### config.mk
export PLATFORM = ihp-sg13g2
export DESIGN_NAME = clip_playback_ctrl
export DESIGN_NICKNAME = d
export VERILOG_FILES = /design/src/rtl/audio_pkg.sv /design/src/rtl/clip_playback_ctrl.sv
export SDC_FILE = /design/constraint.sdc
export NUM_CORES = 1
export LEC_CHECK = 0
export BUFFER_PORTS_ARGS = -buffer_cell sg13g2_buf_4
export CAP_MARGIN = 10
export CORE_MARGIN = 25
export CORE_UTILIZATION = 55
export CTS_CLUSTER_SIZE = 7
export DETAILED_ROUTE_END_ITERATION = 8
export GPL_TIMING_DRIVEN = 0
export PLACE_DENSITY = 0.86
export SLEW_MARGIN = 30
export SYNTH_ARGS = -nofsm -noshare
export SYNTH_HDL_FRONTEND = slang
export SYNTH_SLANG_ARGS = --single-unit
### constraint.sdc
create_clock -name mclk -period 5.35 [get_ports mclk]
set_input_delay 1.07 -clock mclk [delete_from_list [all_inputs] [get_ports mclk]]
set_output_delay 1.07 -clock mclk [all_outputs]
set_load 0.1 [all_outputs]
### src/rtl/audio_pkg.sv
// Shared audio definitions for the clip playback sequencer and the I2S transmitter.
package audio_pkg;

  localparam int SAMPLE_BITS_DFLT = 16;
  localparam int CLIP_LEN_DFLT    = 64;

  typedef logic signed [SAMPLE_BITS_DFLT-1:0] sample_t;

  typedef enum logic [1:0] {
    IDLE  = 2'd0,
    PLAY  = 2'd1,
    PAUSE = 2'd2
  } play_state_t;

endpackage

### src/rtl/clip_playback_ctrl.sv
// Clip playback sequencer: walks a single-clip sample memory, holds each
// sample for a programmable number of I2S frames and hands it to the
// serializer on frame_req. Handles start/stop/pause/loop control.
module clip_playback_ctrl
  import audio_pkg::*;
#(
  parameter int SAMPLE_BITS = SAMPLE_BITS_DFLT,
  parameter int CLIP_LEN    = CLIP_LEN_DFLT,
  parameter int ADDR_W      = $clog2(CLIP_LEN),
  parameter int DIV_W       = 8
) (
  input  logic                   mclk,
  input  logic                   rst,
  input  logic                   cmd_start,
  input  logic                   cmd_stop,
  input  logic                   cmd_pause,
  input  logic                   loop_en,
  input  logic [DIV_W-1:0]       rate_div,
  input  logic                   frame_req,
  output logic [ADDR_W-1:0]      clip_rd_addr,
  input  logic [SAMPLE_BITS-1:0] clip_rd_data,
  output logic [SAMPLE_BITS-1:0] sample_out,
  output logic                   sample_valid,
  output logic                   busy,
  output logic                   done,
  output logic                   underrun
);

  localparam logic [ADDR_W-1:0] LAST_ADDR = ADDR_W'(CLIP_LEN - 1);
  localparam logic [DIV_W-1:0]  ONE_DIV   = DIV_W'(1);

  play_state_t                   state_q, state_d;
  logic [ADDR_W-1:0]             addr_q, addr_d;
  logic                          issue_q, issue_d;   // address on clip_rd_addr is a fresh request
  logic                          land_q, land_d;     // clip_rd_data carries that request's sample
  logic signed [SAMPLE_BITS-1:0] pf_q, pf_d;
  logic                          pf_vld_q, pf_vld_d;
  logic [DIV_W-1:0]              rep_cnt_q, rep_cnt_d;
  logic [DIV_W-1:0]              div_q, div_d;       // repeat count latched when the sample is loaded
  logic                          end_q, end_d;       // last sample of a non-looping clip is playing
  logic signed [SAMPLE_BITS-1:0] sample_q, sample_d;
  logic                          sample_valid_q, sample_valid_d;
  logic                          done_q, done_d;
  logic                          underrun_q, underrun_d;
  logic [DIV_W-1:0]              div_cur, div_eff;

  // Next-state logic: prefetch capture, command handling, then frame service.
  always_comb begin
    state_d        = state_q;
    addr_d         = addr_q;
    issue_d        = 1'b0;
    land_d         = issue_q;
    pf_d           = pf_q;
    pf_vld_d       = pf_vld_q;
    rep_cnt_d      = rep_cnt_q;
    div_d          = div_q;
    end_d          = end_q;
    sample_d       = sample_q;
    sample_valid_d = 1'b0;
    done_d         = 1'b0;
    underrun_d     = 1'b0;
    div_cur        = (rate_div == '0) ? ONE_DIV : rate_div;
    div_eff        = (rep_cnt_q == '0) ? div_cur : div_q;

    if (land_q) begin
      pf_d     = clip_rd_data;
      pf_vld_d = 1'b1;
    end

    if (cmd_stop) begin
      // A stop in IDLE still masks a coincident start.
      if (state_q != IDLE) begin
        state_d   = IDLE;
        addr_d    = '0;
        land_d    = 1'b0;
        pf_vld_d  = 1'b0;
        rep_cnt_d = '0;
        end_d     = 1'b0;
        sample_d  = '0;
      end
    end else if (cmd_start) begin
      state_d   = PLAY;
      addr_d    = '0;
      issue_d   = 1'b1;
      land_d    = 1'b0;
      pf_vld_d  = 1'b0;
      rep_cnt_d = '0;
      end_d     = 1'b0;
    end else if (cmd_pause && (state_q == PLAY)) begin
      state_d = PAUSE;
    end else if (cmd_pause && (state_q == PAUSE)) begin
      state_d = PLAY;
    end else if (frame_req && (state_q == PLAY)) begin
      if (end_q) begin
        // The final sample has had all its frames: fall silent.
        state_d   = IDLE;
        addr_d    = '0;
        pf_vld_d  = 1'b0;
        rep_cnt_d = '0;
        end_d     = 1'b0;
        sample_d  = '0;
        done_d    = 1'b1;
      end else if (!pf_vld_q) begin
        underrun_d = 1'b1;
      end else begin
        if (rep_cnt_q == '0) begin
          sample_d       = pf_q;
          sample_valid_d = 1'b1;
          div_d          = div_cur;
        end
        if (rep_cnt_q == (div_eff - ONE_DIV)) begin
          rep_cnt_d = '0;
          if ((addr_q == LAST_ADDR) && !loop_en) begin
            end_d = 1'b1;
          end else begin
            addr_d   = (addr_q == LAST_ADDR) ? '0 : addr_q + 1'b1;
            issue_d  = 1'b1;
            land_d   = 1'b0;
            pf_vld_d = 1'b0;
          end
        end else begin
          rep_cnt_d = rep_cnt_q + 1'b1;
        end
      end
    end
  end

  // Control and output registers with synchronous reset.
  always_ff @(posedge mclk) begin
    if (rst) begin
      state_q        <= IDLE;
      addr_q         <= '0;
      issue_q        <= 1'b0;
      land_q         <= 1'b0;
      pf_vld_q       <= 1'b0;
      rep_cnt_q      <= '0;
      end_q          <= 1'b0;
      sample_q       <= '0;
      sample_valid_q <= 1'b0;
      done_q         <= 1'b0;
      underrun_q     <= 1'b0;
    end else begin
      state_q        <= state_d;
      addr_q         <= addr_d;
      issue_q        <= issue_d;
      land_q         <= land_d;
      pf_vld_q       <= pf_vld_d;
      rep_cnt_q      <= rep_cnt_d;
      end_q          <= end_d;
      sample_q       <= sample_d;
      sample_valid_q <= sample_valid_d;
      done_q         <= done_d;
      underrun_q     <= underrun_d;
    end
  end

  // Prefetch data and latched repeat count; qualified by their control flags.
  always_ff @(posedge mclk) begin
    pf_q  <= pf_d;
    div_q <= div_d;
  end

  assign clip_rd_addr = addr_q;
  assign sample_out   = sample_q;
  assign sample_valid = sample_valid_q;
  assign busy         = (state_q != IDLE);
  assign done         = done_q;
  assign underrun     = underrun_q;

endmodule

==> results.txt, run 1 <==
Synthesis produced a netlist whose cell count is 361. Routed wire length: 13,000 um. In this run the core area contains 27 standard-cell rows. The number of global-route vias before repair is 2,965.

The post-synthesis area per instance was 17.0 um^2. The logs give 0 for the number of inserted diodes and 10,700 um^2 for the area of the placeable core. The slew of the pin with the lowest slew margin was 0.456 ns; the worst-case register-to-register setup slack was 2.98 ns. The floorplan step set the die height to 156 um. The register bit total from synthesis was 63.

Internal power comes to 961 uW. The fraction of final layout cells sized beyond drive strength 1 was 0.153; the data arrival time at the worst-slack endpoint was 2.70 ns. Max-cap violations in this run came to 0.

The tools report the part of the power in registers as 0.605. On the final layout, the worst clock skew is 0.00613 ns. The max-fanout violation count is 1, and the clock group share of total power is 0.305. The number of distinct library cell variants in the gate-level netlist after synthesis was 32. Critical path class: primary input to flop. Count of boundary I/O pins: 57. CTS placed an instance of sg13g2_buf_4 at the clock tree root. Dividing the detail-routed wire length by the instance count gives 25.6 um. The areal power density over the cells was 148 nW/um^2. The total vias in the final route was 3,050. The combinational share of power was 0.090; the horizontal die dimension was 156 um. The leakage power figure came out at 0.225 uW. The detailed-route DRC error count is 0, and the net switching power is 202 uW. The pre-CTS setup slack was 2.58 ns; the number of hold buffers added after cts was 0.

By area the synthesized netlist is led by sg13g2_dfrbpq_1 50%, sg13g2_mux2_1 7.1%, sg13g2_nand3_1 5.8%. In this run the worst path has a maximum fanout of 8. The die covers 24,200 um^2.

Switching portion of total power: 0.174. The number of clock buffers added by TritonCTS is 17. CTS built an H-tree with a depth of 4.

The tools report the maximum number of pins on one net before global-route repair as 17. The HPWL after detailed placement is 10,300 um. The most critical setup path has its endpoint at clip_rd_addr[5]. The portion of synthesized cell area occupied by the leading cell type is 0.502. For the total routing usage reported by global routing, the log shows 0.0749. For the number of antenna violations at the first check in global routing, the log shows 0. The biggest area contributor in the post-synthesis netlist is sg13g2_dfrbpq_1. Total setup buffers inserted after CTS: 0. The endpoint identified for the worst register-to-register timing path is clip_rd_addr[5].

Port buffering added 54 buffers. The number of cells upsized or downsized after cts was 0. The worst path needs 2.52 ns of the cycle, external delays included.

The ratio of routed vias to standard cells works out to 5.99. The flow inserted 0 tap cells. The launching element type of the critical path was a primary input.

STA classifies the critical path endpoint as a flop. The run finished, with violations left. The initial core utilization came out at 0.573. Relative to the synthesized area, the layout overhead comes to 28.2%. Data on the critical path is required at its endpoint by 5.53 ns. The number of warnings printed during yosys synthesis is 1. TritonCTS built the clock tree. At the end of the flow, the number of nets in the layout was 541. The checks that failed: fanout limit. The timing-limited maximum frequency came out at 397 MHz.

Summed over all failing endpoints, the final setup total negative slack is 0 ns. The relative max-transition margin is 0.818. The number of cells on the worst reg-to-reg path is 13. The clock passes through at most 2 buffers. The later pin in the worst-skew pair is clocked with a latency of 0.33 ns. The kind of path behind the tightest hold check was flop to flop.

The DRC marker count from the first detailed-route iteration was 223; the post-CTS clock slew at the launch and capture registers of the worst setup and hold paths was 0.03 ns. The dominant register cell in the synthesized netlist is sg13g2_dfrbpq_1. The top cell types in the final layout, fill and taps aside, are 63 x sg13g2_dfrbpq_1, 63 x sg13g2_tiehi, 56 x sg13g2_buf_4. The first global-routing pass estimated 20,100 um of wire. The post-synthesis sequential area ratio was 0.502. Setup violations remaining at the end of the flow were counted as 0.

The worst setup path startpoint was rate_div[5]. The final worst setup slack was 2.83 ns. The post-route core utilization came out at 0.734.

Setup repair after global routing left no endpoint under its margin. The pre-antenna-repair detailed-routing pass consisted of 4 iterations. The count of nets left with antenna violations after detail routing came out at 0. VDD sags by at most 2.28 mV.

The tools report the startpoint of the worst-slack reg-to-reg timing path as rep_cnt_q[3]. CTS saw 63 sinks. The count of endpoints failing hold in the final timing report is 0, and the ratio of final minimum period to clock period is 0.471. The number of slew-limit violations in the final report is 0, and the routability congestion estimate is 0.507. Global routing finished with a remaining overflow of 0.

The run gives 6140 um^2 as the cell area after synthesis.
layer usage:
metal / part of all wire / up-vias / GRT usage / routed length, um
Metal1: - / 1587 / - / -
Metal3: 0.41 / 90 / 0.105 / 5290
Metal2: 0.56 / 1373 / 0.206 / 7280
Metal5: 0 / - / 0 / 0
Metal4: 0.034 / 0 / 0.000189 / 448
worst min-delay path by stage:
stage | start | end | slack, ns | cells past startpoint
global route | sample_out[14] | sample_out[14] | 0.32 | 2
finish | sample_out[2] | sample_out[2] | 0.30 | 2
CTS | sample_out[3] | sample_out[3] | 0.30 | 2
global placement | sample_out[11] | sample_out[11] | 0.28 | 2
floorplan | div_q[6] | div_q[6] | 0.27 | 2
detailed placement | sample_out[3] | sample_out[3] | 0.29 | 2
critical path, cell delays in order:
cell and delay [ns]:
sg13g2_buf_4 0.07, sg13g2_or3_1 0.18, sg13g2_o21ai_1 0.15, sg13g2_nand3_1 0.14
sg13g2_a221oi_1 0.17, sg13g2_o21ai_1 0.11, sg13g2_a221oi_1 0.22, sg13g2_buf_4 0.16
sg13g2_buf_1 0.16, sg13g2_a21oi_1 0.11, sg13g2_nor4_1 0.16
power by group through the flow:
stage / Sequential [uW] / Clock (uW) / Combinational (uW)
3_3_place_gp: 708 / 0 / 96.1
4_1_cts: 704 / 362 / 103
5_1_grt: 706 / 384 / 114
2_1_floorplan: 714 / 0 / 60.2
6_report: 704 / 355 / 104
3_5_place_dp: 710 / 0 / 102
cells by family (layout without fill, tap and decap cells):
logic type	count (synthesis)	in the layout	synth area share
compound gates	67	67	0.110
xor+xnor	11	11	0.0260
flops	63	63	0.502
other cells	1	63	0.00118
buf+inv	31	117	0.0363
simple gates	164	164	0.253
mux	24	24	0.0709
through the flow:
step	cells	area [um^2]	hold WS [ns]	power, uW
4_1_cts	509	7880	0.297	1170
6_report	509	7880	0.296	1160
3_5_place_dp	491	7480	0.290	812
2_1_floorplan	423	6590	0.272	774
5_1_grt	509	7880	0.315	1200
3_3_place_gp	477	7380	0.285	804
cells in the mapped netlist, drive strengths merged (6+ instances only):
cell type and number:
nand3 39, nand2b 8, o21ai 15, nor2 19
or2 6, inv 15, a22oi 6, nor4 12
nor3 12, dfrbpq 63, mux2 24, and3 12
nand2 33, a21o 8, a21oi 33, xnor2 11
buf 16
flip-flops by register name, indices dropped and copies added (netlist names), 2 cells and up:
name,cells
clip_rd_addr,6
pf_q,16
rep_cnt_q,8
div_q,8
state_q,2
sample_out,16
final cells by class:
type,instances,area [um^2]
plain buffers,16,142
clock buffers,17,392
clock inverters,1,5.44
fillers,494,2850
inverters,15,81.6
multi-input cells,266,2830
flip-flops and latches,63,3090
tie cells,63,457
repair buffers,68,885
Note: power is estimated with default switching activity, not from simulation.
==> run 2: changes to the inputs <==
--- a/config.mk
+++ b/config.mk
@@ -5,14 +5,15 @@
 export SDC_FILE = /design/constraint.sdc
 export NUM_CORES = 1
 export LEC_CHECK = 0
+export ABC_AREA = 1
 export BUFFER_PORTS_ARGS = -buffer_cell sg13g2_buf_4
 export CAP_MARGIN = 10
 export CORE_MARGIN = 25
-export CORE_UTILIZATION = 55
+export CORE_UTILIZATION = 51
 export CTS_CLUSTER_SIZE = 7
 export DETAILED_ROUTE_END_ITERATION = 8
 export GPL_TIMING_DRIVEN = 0
-export PLACE_DENSITY = 0.86
+export PLACE_DENSITY = 0.85
 export SLEW_MARGIN = 30
 export SYNTH_ARGS = -nofsm -noshare
 export SYNTH_HDL_FRONTEND = slang
==> constraint.sdc (replaced) <==
create_clock -name mclk -period 2.27 [get_ports mclk]
set_input_delay 0.454 -clock mclk [delete_from_list [all_inputs] [get_ports mclk]]
set_output_delay 0.454 -clock mclk [all_outputs]
set_load 0.1 [all_outputs]
==> results.txt, run 2 <==
Setup repair after global routing left no endpoint under its margin. The kind of path behind the tightest hold check is primary input to flop. The number of cell instances on the worst register-to-register path is 20 (+7). The cell area after synthesis is 5940 um^2 (-3.2%).

Among all cell types in the netlist, the one instantiated most often is sg13g2_dfrbpq_1. The source-to-sink clock delay at the later pin of the worst-skew pair is 0.33 ns (about the same). The biggest fanout along the worst timing path is 8 (unchanged).

The detailed-route DRC error count came out at 0 (unchanged). The worst register-to-register path begins at rep_cnt_q[0]. The critical path goes through nor2_2 -> nand2_2 -> nor2_2 -> buf_8 -> buf_2 -> o21ai_1 -> nand3_1 -> buf_2 -> buf_1 -> nand2_1 -> nand2_1 -> nand3_1 -> nor2_2 -> nand2_1 -> nor2_2 -> nand2_2 -> nand2_2 -> nand2_2 -> nand2_1 -> nor2b_1.

The flow ran to the end, but the final reports show violations. The logs give 384 (+6.4%) for the number of instances in the synthesized netlist and 482 MHz for the timing-limited maximum frequency. The run gives 0.523 (+3.1%) as the routability congestion estimate.

Fraction of final layout cells sized beyond drive strength 1: 0.181 (+0.0281). The portion of synthesized cell area occupied by the leading cell type works out to 0.519 (+0.0168). The final reports fail on fanout limit. The number of buffer cells added on primary ports is 55 (+1.9%). The top cell types in the final layout, fill and taps aside, are 63 x sg13g2_tiehi, 62 x sg13g2_dfrbpq_1, 61 x sg13g2_nand2_1. The routed wire length came out at 11,900 um (-8.6%).

The dominant register cell in the synthesized netlist was sg13g2_dfrbpq_1. The number of antenna violations at the first check in global routing was 0 (unchanged); the count of endpoints failing hold in the final timing report was 0 (unchanged). The post-synthesis area per instance is 15.5 um^2 (-9.0%), and the overall die height is 158 um (+1.5%). The run gives 0.20 ns (-2.78 ns) as the worst-case register-to-register setup slack. The required time of the critical path was 2.47 ns (-3.06 ns); the DRC marker count from the first detailed-route iteration was 175 (-22%).

Horizontal die dimension: 158 um (+1.5%). By count the netlist is led by 63 x sg13g2_dfrbpq_1, 61 x sg13g2_nand2_1, 42 x sg13g2_nor2_1, 35 x sg13g2_inv_1, 32 x sg13g2_nor3_1. For the count of boundary I/O pins, the log shows 57 (unchanged).

The total routing usage reported by global routing is 0.0689 (-0.00598), and the ratio of final minimum period to clock period is 0.914. Cell accounting for the most synthesized area: sg13g2_dfrbpq_1. The number of slew-limit violations in the final report was 0 (unchanged); the slew of the pin with the lowest slew margin was 0.365 ns (-0.0910 ns).

For the max capacitance violation total, the log shows 0 (unchanged). Tracing the worst setup path back leads to its startpoint at rep_cnt_q[0]. The ratio of routed vias to standard cells was 5.37 (-10%). The library cell used most frequently in the layout, excluding fill and tap cells, is sg13g2_tiehi. The areal power density over the cells came out at 377 nW/um^2 (+160%). The run gives 0 (unchanged) as the count of endpoints failing setup in the final report.

The logs give 5.19 mV (+130%) for the worst voltage drop across the vdd grid and 9460 um (-8.5%) for the post-DP HPWL. Type of destination of the critical path: a flop. The post-synthesis sequential area ratio came out at 0.519 (+0.0168).

TritonCTS built the clock tree. For the initial core utilization, the log shows 0.525 (-0.0480). The area growth from synthesis to layout is 29.7%. The tools report the total vias in the final route as 2,873 (-5.8%).

The number of warnings printed during yosys synthesis was 1 (unchanged). The maximum number of pins on one net before global-route repair came out at 17 (unchanged). In this run the worst setup path terminates at clip_rd_addr[0]. The run gives 0 (unchanged) as the count of nets left with antenna violations after detail routing.

STA classifies the critical path startpoint as a flop. The leakage power figure was 0.271 uW (+20%). The aggregate global routing overflow came out at 0 (unchanged). The area of placed instances is 7260 um^2 (-2.9%). The number of tapcells is 0 (unchanged). The worst register-to-register path ends at clip_rd_addr[0].

The tools report the number of clock sinks as 63 (unchanged). The number of global-route vias before repair came out at 2,960 (-0.17%). The average routed wire per standard cell is 22.2 um (-13%).

Post-CTS clock slew at the launch and capture registers of the worst setup and hold paths: 0.03 ns (about the same). The CTS root buffer is sg13g2_buf_4. For the H-tree depth reported by CTS, the log shows 4 (unchanged). The minimum clock period after layout was 2.07 ns.

The tools report the number of optimization iterations in the first detailed-route pass as 4 (unchanged). Highest-delay cell along the critical path: sg13g2_dfrbpq_1. The final-layout worst hold slack is 0.272 ns (-0.0241 ns), and the biggest cell delay along the critical path is 0.22 ns (about the same). The data arrival time at the worst-slack endpoint is 2.28 ns (-0.42 ns), and the number of distinct library cell variants in the gate-level netlist after synthesis is 25 (-22%). The tools report the max-fanout violation count as 1 (unchanged).

Cell area after layout: 7710 um^2 (-2.1%). The relative max-transition margin came out at 0.855 (+0.0363). The logs give 28 (+3.7%) for the number of placement rows and 18,900 um (-5.7%) for the first-pass GRT wire length. For the number of inserted diodes, the log shows 0 (unchanged). Post-route clock skew: 0.00535 ns (-0.000781 ns). The setup path with the least slack is of type flop to flop. Area of the placeable core: 11,300 um^2 (+5.6%). Sorting the synthesized cells by area gives the leading types as sg13g2_dfrbpq_1 52%, sg13g2_nand2_1 7.4%, sg13g2_mux2_1 5.2%. The sum of negative setup slack was 0 ns (unchanged); the register bit total from synthesis was 63 (unchanged). The die footprint is 24,900 um^2 (+2.9%), and the final layout net count is 567 (+4.8%). Clock buffer count from CTS: 17 (unchanged). The tools report the maximum clock insertion buffer count as 2 (unchanged).
## run 2: per-stage QoR
stage | setup slack, ns | total power, uW | std cells | utilization
global placement | 0.196 | 2050 | 501 | 0.635
floorplan | 0.525 | 1950 | 446 | -
detailed placement | 0.0648 | 2070 | 511 | 0.641
global route | 0.000293 | 3020 | 535 | 0.681
CTS | 0.0470 | 2920 | 529 | 0.676
finish | 0.195 | 2910 | 535 | 0.681
## run 2: timing repair
action	in CTS	in global routing
resized for setup	0	2
endpoints found under the setup margin	0	17
setup buffers	0	6
hold buffers	0	0
## run 2: logic make-up after synthesis
| group | share of synthesized area |
|---|---|
| DFF | 0.519 |
| xor gates and xnor gates | 0.0195 |
| muxes | 0.0519 |
| buffers and inverters | 0.0482 |
| and+or+nand+nor | 0.284 |
| AOI/OAI and AO/OA | 0.0757 |
| other | 0.00122 |
## run 2: worst min-delay path by stage
stage	depth (start not counted)	slack (ns)	startpoint	endpoint
after global routing	2	0.25	cmd_stop	issue_q
final	2	0.27	cmd_stop	issue_q
after CTS	2	0.26	cmd_stop	issue_q
after floorplan	2	0.24	issue_q	land_q
after detailed placement	2	0.27	issue_q	land_q
after global placement	2	0.26	issue_q	land_q
## run 2: area by class of cell
class	count	area, um^2
sequential	63	3090
clock inverter	1	5.44
timing repair buffer	71	918
tie	63	457
clock buffer	17	392
inverter	35	191
multi-input combinational	274	2560
fill	570	3620
buffer	11	96.2
## run 2: critical path, delay by kind of cell (launching register included)
family / cells / cell delay [ns]
AO/OA/AOI/OAI: 1 / 0.13
AND/OR/NAND/NOR: 15 / 1.20
buffers and inverters: 4 / 0.40
flip-flops: 1 / 0.22
## run 2: power breakdown
group	switching [uW]	internal (uW)
Combinational	234	157
Sequential	39.9	1640
Clock	308	531
## run 2: routing by layer
metal / global-route usage / up-vias / wire, um / share of wire
Metal1: - / 1546 / - / -
Metal2: 0.184 / 1244 / 6630 / 0.56
Metal3: 0.101 / 83 / 4870 / 0.41
Metal4: 0 / 0 / 388 / 0.033
Metal5: 0 / - / 0 / 0
==> run 3: changes to the inputs <==
--- a/config.mk
+++ b/config.mk
@@ -9,11 +9,11 @@
 export BUFFER_PORTS_ARGS = -buffer_cell sg13g2_buf_4
 export CAP_MARGIN = 10
 export CORE_MARGIN = 25
-export CORE_UTILIZATION = 51
+export CORE_UTILIZATION = 50
 export CTS_CLUSTER_SIZE = 7
 export DETAILED_ROUTE_END_ITERATION = 8
 export GPL_TIMING_DRIVEN = 0
-export PLACE_DENSITY = 0.85
+export PLACE_DENSITY_LB_ADDON = 0.1
 export SLEW_MARGIN = 30
 export SYNTH_ARGS = -nofsm -noshare
 export SYNTH_HDL_FRONTEND = slang
==> results.txt, run 3 (synthesis gave the netlist of run 2 again) <==
The tools report the leakage power figure as 0.282 uW (+4.2%). The checks that failed: fanout limit. The minimum clock period after layout came out at 2.09 ns (+0.0148 ns). The run finished, with violations left. The logs give 0 (unchanged) for the count of endpoints failing setup in the final report and 0 (unchanged) for the number of slew-limit violations in the final report. For the number of global-route vias before repair, the log shows 2,868 (-3.1%). DRC marker count from the first detailed-route iteration: 148 (-15%).

The aggregate global routing overflow was 0 (unchanged). The max-fanout violation count is 1 (unchanged). The count of nets left with antenna violations after detail routing is 0 (unchanged), and the max capacitance violation total is 0 (unchanged).

The worst register-to-register path ends at clip_rd_addr[2]. The biggest fanout along the worst timing path was 8 (unchanged). Terminating pin of the worst hold path: land_q.

The net switching power is 572 uW (-1.6%), and the sum of negative setup slack is 0 ns (unchanged). TritonCTS built the clock tree. The total vias in the final route was 2,783 (-3.1%). The overall die height is 159 um (+0.68%), and the internal power component is 2320 uW (about the same).

CTS root buffer: sg13g2_buf_4. The tools report the count of boundary I/O pins as 57 (unchanged). The logs give 25,300 um^2 (+1.4%) for the die footprint and 18,100 um (-4.1%) for the first-pass GRT wire length.

The final layout net count was 568 (+0.18%). The slew of the pin with the lowest slew margin was 0.351 ns (-0.0140 ns); the initial core utilization was 0.518 (-0.00696). The data arrival time at the worst-slack endpoint was 2.30 ns (+0.02 ns). The required time of the critical path was 2.48 ns (about the same). The worst setup path is of the flop to flop kind. The area growth from synthesis to layout works out to 29.9%.

The run gives 0.00518 ns (-0.000173 ns) as the post-route clock skew. The source-to-sink clock delay at the later pin of the worst-skew pair was 0.33 ns (about the same). Kind of path behind the tightest hold check: flop to flop. The run gives 0.134 (about the same) as the combinational share of power.

Routed wire length: 11,000 um (-7.3%). The cell count of the worst hold path works out to 2 (unchanged). Number of tapcells: 0 (unchanged).

The horizontal die dimension is 159 um (+0.68%), and the total routing usage reported by global routing is 0.0632 (-0.00573). The maximum clock insertion buffer count is 2 (unchanged), and the timing-limited maximum frequency is 479 MHz (-0.71%). The number of optimization iterations in the first detailed-route pass is 4 (unchanged), and the ratio of final minimum period to clock period is 0.921 (+0.00653).

The number of buffer cells added on primary ports works out to 55 (unchanged). For the post-DP HPWL, the log shows 8650 um (-8.6%). Number of inserted diodes: 0 (unchanged). In the layout the commonest cells are 63 x sg13g2_dfrbpq_1, 63 x sg13g2_tiehi, 61 x sg13g2_nand2_1.

The number of placement rows is 28 (unchanged), and the relative max-transition margin is 0.860 (+0.00557). The maximum number of pins on one net before global-route repair is 17 (unchanged). The count of endpoints failing hold in the final timing report is 0 (unchanged). The worst register-to-register path begins at rep_cnt_q[1].

In this run the most used layer during global routing was Metal2. The worst setup path is captured at a flop. The clock group share of total power was 0.289 (about the same); the Metal2 demand-to-capacity share in global routing was 0.166 (-0.0177).

The detailed-route DRC error count was 0 (unchanged); the area of the placeable core was 11,500 um^2 (+1.3%). The average routed wire per standard cell was 20.6 um (-7.5%); the worst voltage drop across the vdd grid was 5.29 mV (+1.9%). The H-tree depth reported by CTS was 4 (unchanged); the clock buffer count from CTS was 17 (unchanged). The switching portion of total power is 0.197 (-0.00265).

The number of cells after detailed placement is 511 (unchanged). The final standard cell count with taps included and fillers excluded was 536 (+0.19%). The tools report the number of antenna violations at the first check in global routing as 0 (unchanged). The Metal4 usage came out at 0 (unchanged).

Launching element type of the critical path: a flop. The ratio of routed vias to standard cells works out to 5.19 (-3.3%). The worst-case register-to-register setup slack came out at 0.18 ns (about the same).

The number of cell instances on the worst register-to-register path was 21 (+5.0%); the number of clock sinks was 63 (unchanged). The fraction of final layout cells sized beyond drive strength 1 is 0.181 (-0.000338). The post-CTS clock slew at the launch and capture registers of the worst setup and hold paths works out to 0.03 ns (about the same). The areal power density over the cells works out to 375 nW/um^2 (-0.47%). The Metal3 usage in global routing is 0.0945 (-0.00688).

The part of the power in registers is 0.578 (about the same), and the routability congestion estimate is 0.473 (-9.5%). Startpoint of the lowest-slack hold path: issue_q.
run 3: cell types whose count changed in the layout (fill, tap and decap cells not counted):
cell             previous run  this run
sg13g2_buf_4               56        57
sg13g2_dfrbpq_1            62        63
sg13g2_inv_2                0         1
sg13g2_buf_2                2         1
sg13g2_buf_1               24        25
sg13g2_inv_1               36        35
sg13g2_dfrbpq_2             1         0
run 3: worst max path at each step:
stage                  from  cells past startpoint              end
2_1_floorplan   rate_div[5]                     17  clip_rd_addr[3]
3_3_place_gp    rate_div[5]                     18  clip_rd_addr[0]
3_5_place_dp   rep_cnt_q[0]                     17  clip_rd_addr[1]
4_1_cts        rep_cnt_q[0]                     17  clip_rd_addr[0]
5_1_grt        rep_cnt_q[6]                     20  clip_rd_addr[2]
6_report       rep_cnt_q[1]                     21  clip_rd_addr[2]
run 3: critical path, cell delays in order (launching register included):
cell and delay [ns]:
sg13g2_dfrbpq_1 0.25, sg13g2_nor2_2 0.06, sg13g2_nand2_2 0.05, sg13g2_nor2_2 0.07, sg13g2_buf_8 0.09, sg13g2_buf_2 0.11, sg13g2_o21ai_1 0.18, sg13g2_nand3_1 0.20
sg13g2_buf_1 0.12, sg13g2_nand2b_2 0.03, sg13g2_nand2_1 0.05, sg13g2_nand2b_1 0.05, sg13g2_nand2_2 0.05, sg13g2_nor2_2 0.04, sg13g2_nand2_1 0.06, sg13g2_nor2_2 0.09
sg13g2_nand2_2 0.08, sg13g2_nand2_2 0.09, sg13g2_nand2_2 0.08, sg13g2_buf_4 0.10, sg13g2_nand2_1 0.03, sg13g2_nor2b_1 0.08
run 3: power groups by stage:
stage | registers (uW) | logic, uW | clock network (uW)
detailed placement | 1690 | 376 | 0
global route | 1680 | 426 | 905
CTS | 1670 | 379 | 860
floorplan | 1750 | 201 | 0
finish | 1670 | 387 | 836
global placement | 1690 | 364 | 0
run 3: cell type report:
class | instances | area (um^2)
Fill cell | 581 | 3760
Sequential cell | 63 | 3090
Multi-Input combinational cell | 274 | 2560
Timing Repair Buffer | 72 | 931
Tie cell | 63 | 457
Clock buffer | 17 | 392
Inverter | 35 | 192
Buffer | 11 | 96.2
Clock inverter | 1 | 5.44
run 3: repair_timing:
| action | 4_1_cts | 5_1_grt |
|---|---|---|
| endpoints found under the setup margin | 0 | 16 |
| hold buffers | 0 | 0 |
| setup buffers | 0 | 7 |
| resized for setup | 0 | 2 |
run 3: routing by layer:
metal | part of all wire | routed length (um)
Metal3 | 0.42 | 4590
Metal4 | 0.023 | 251
Metal5 | 0 | 0
Metal2 | 0.56 | 6180
run 3: through the flow:
| stage | util | setup WS, ns | total power [uW] | hold WS, ns | instance area [um^2] |
|---|---|---|---|---|---|
| final | 0.673 | 0.180 | 2900 | 0.273 | 7720 |
| after global routing | 0.673 | -0.0253 | 3010 | 0.252 | 7720 |
| after CTS | 0.667 | 0.0476 | 2910 | 0.263 | 7660 |
| after detailed placement | 0.633 | 0.0830 | 2060 | 0.257 | 7260 |
| after global placement | 0.626 | 0.176 | 2050 | 0.264 | 7190 |
| after floorplan | - | 0.525 | 1950 | 0.244 | 6390 |
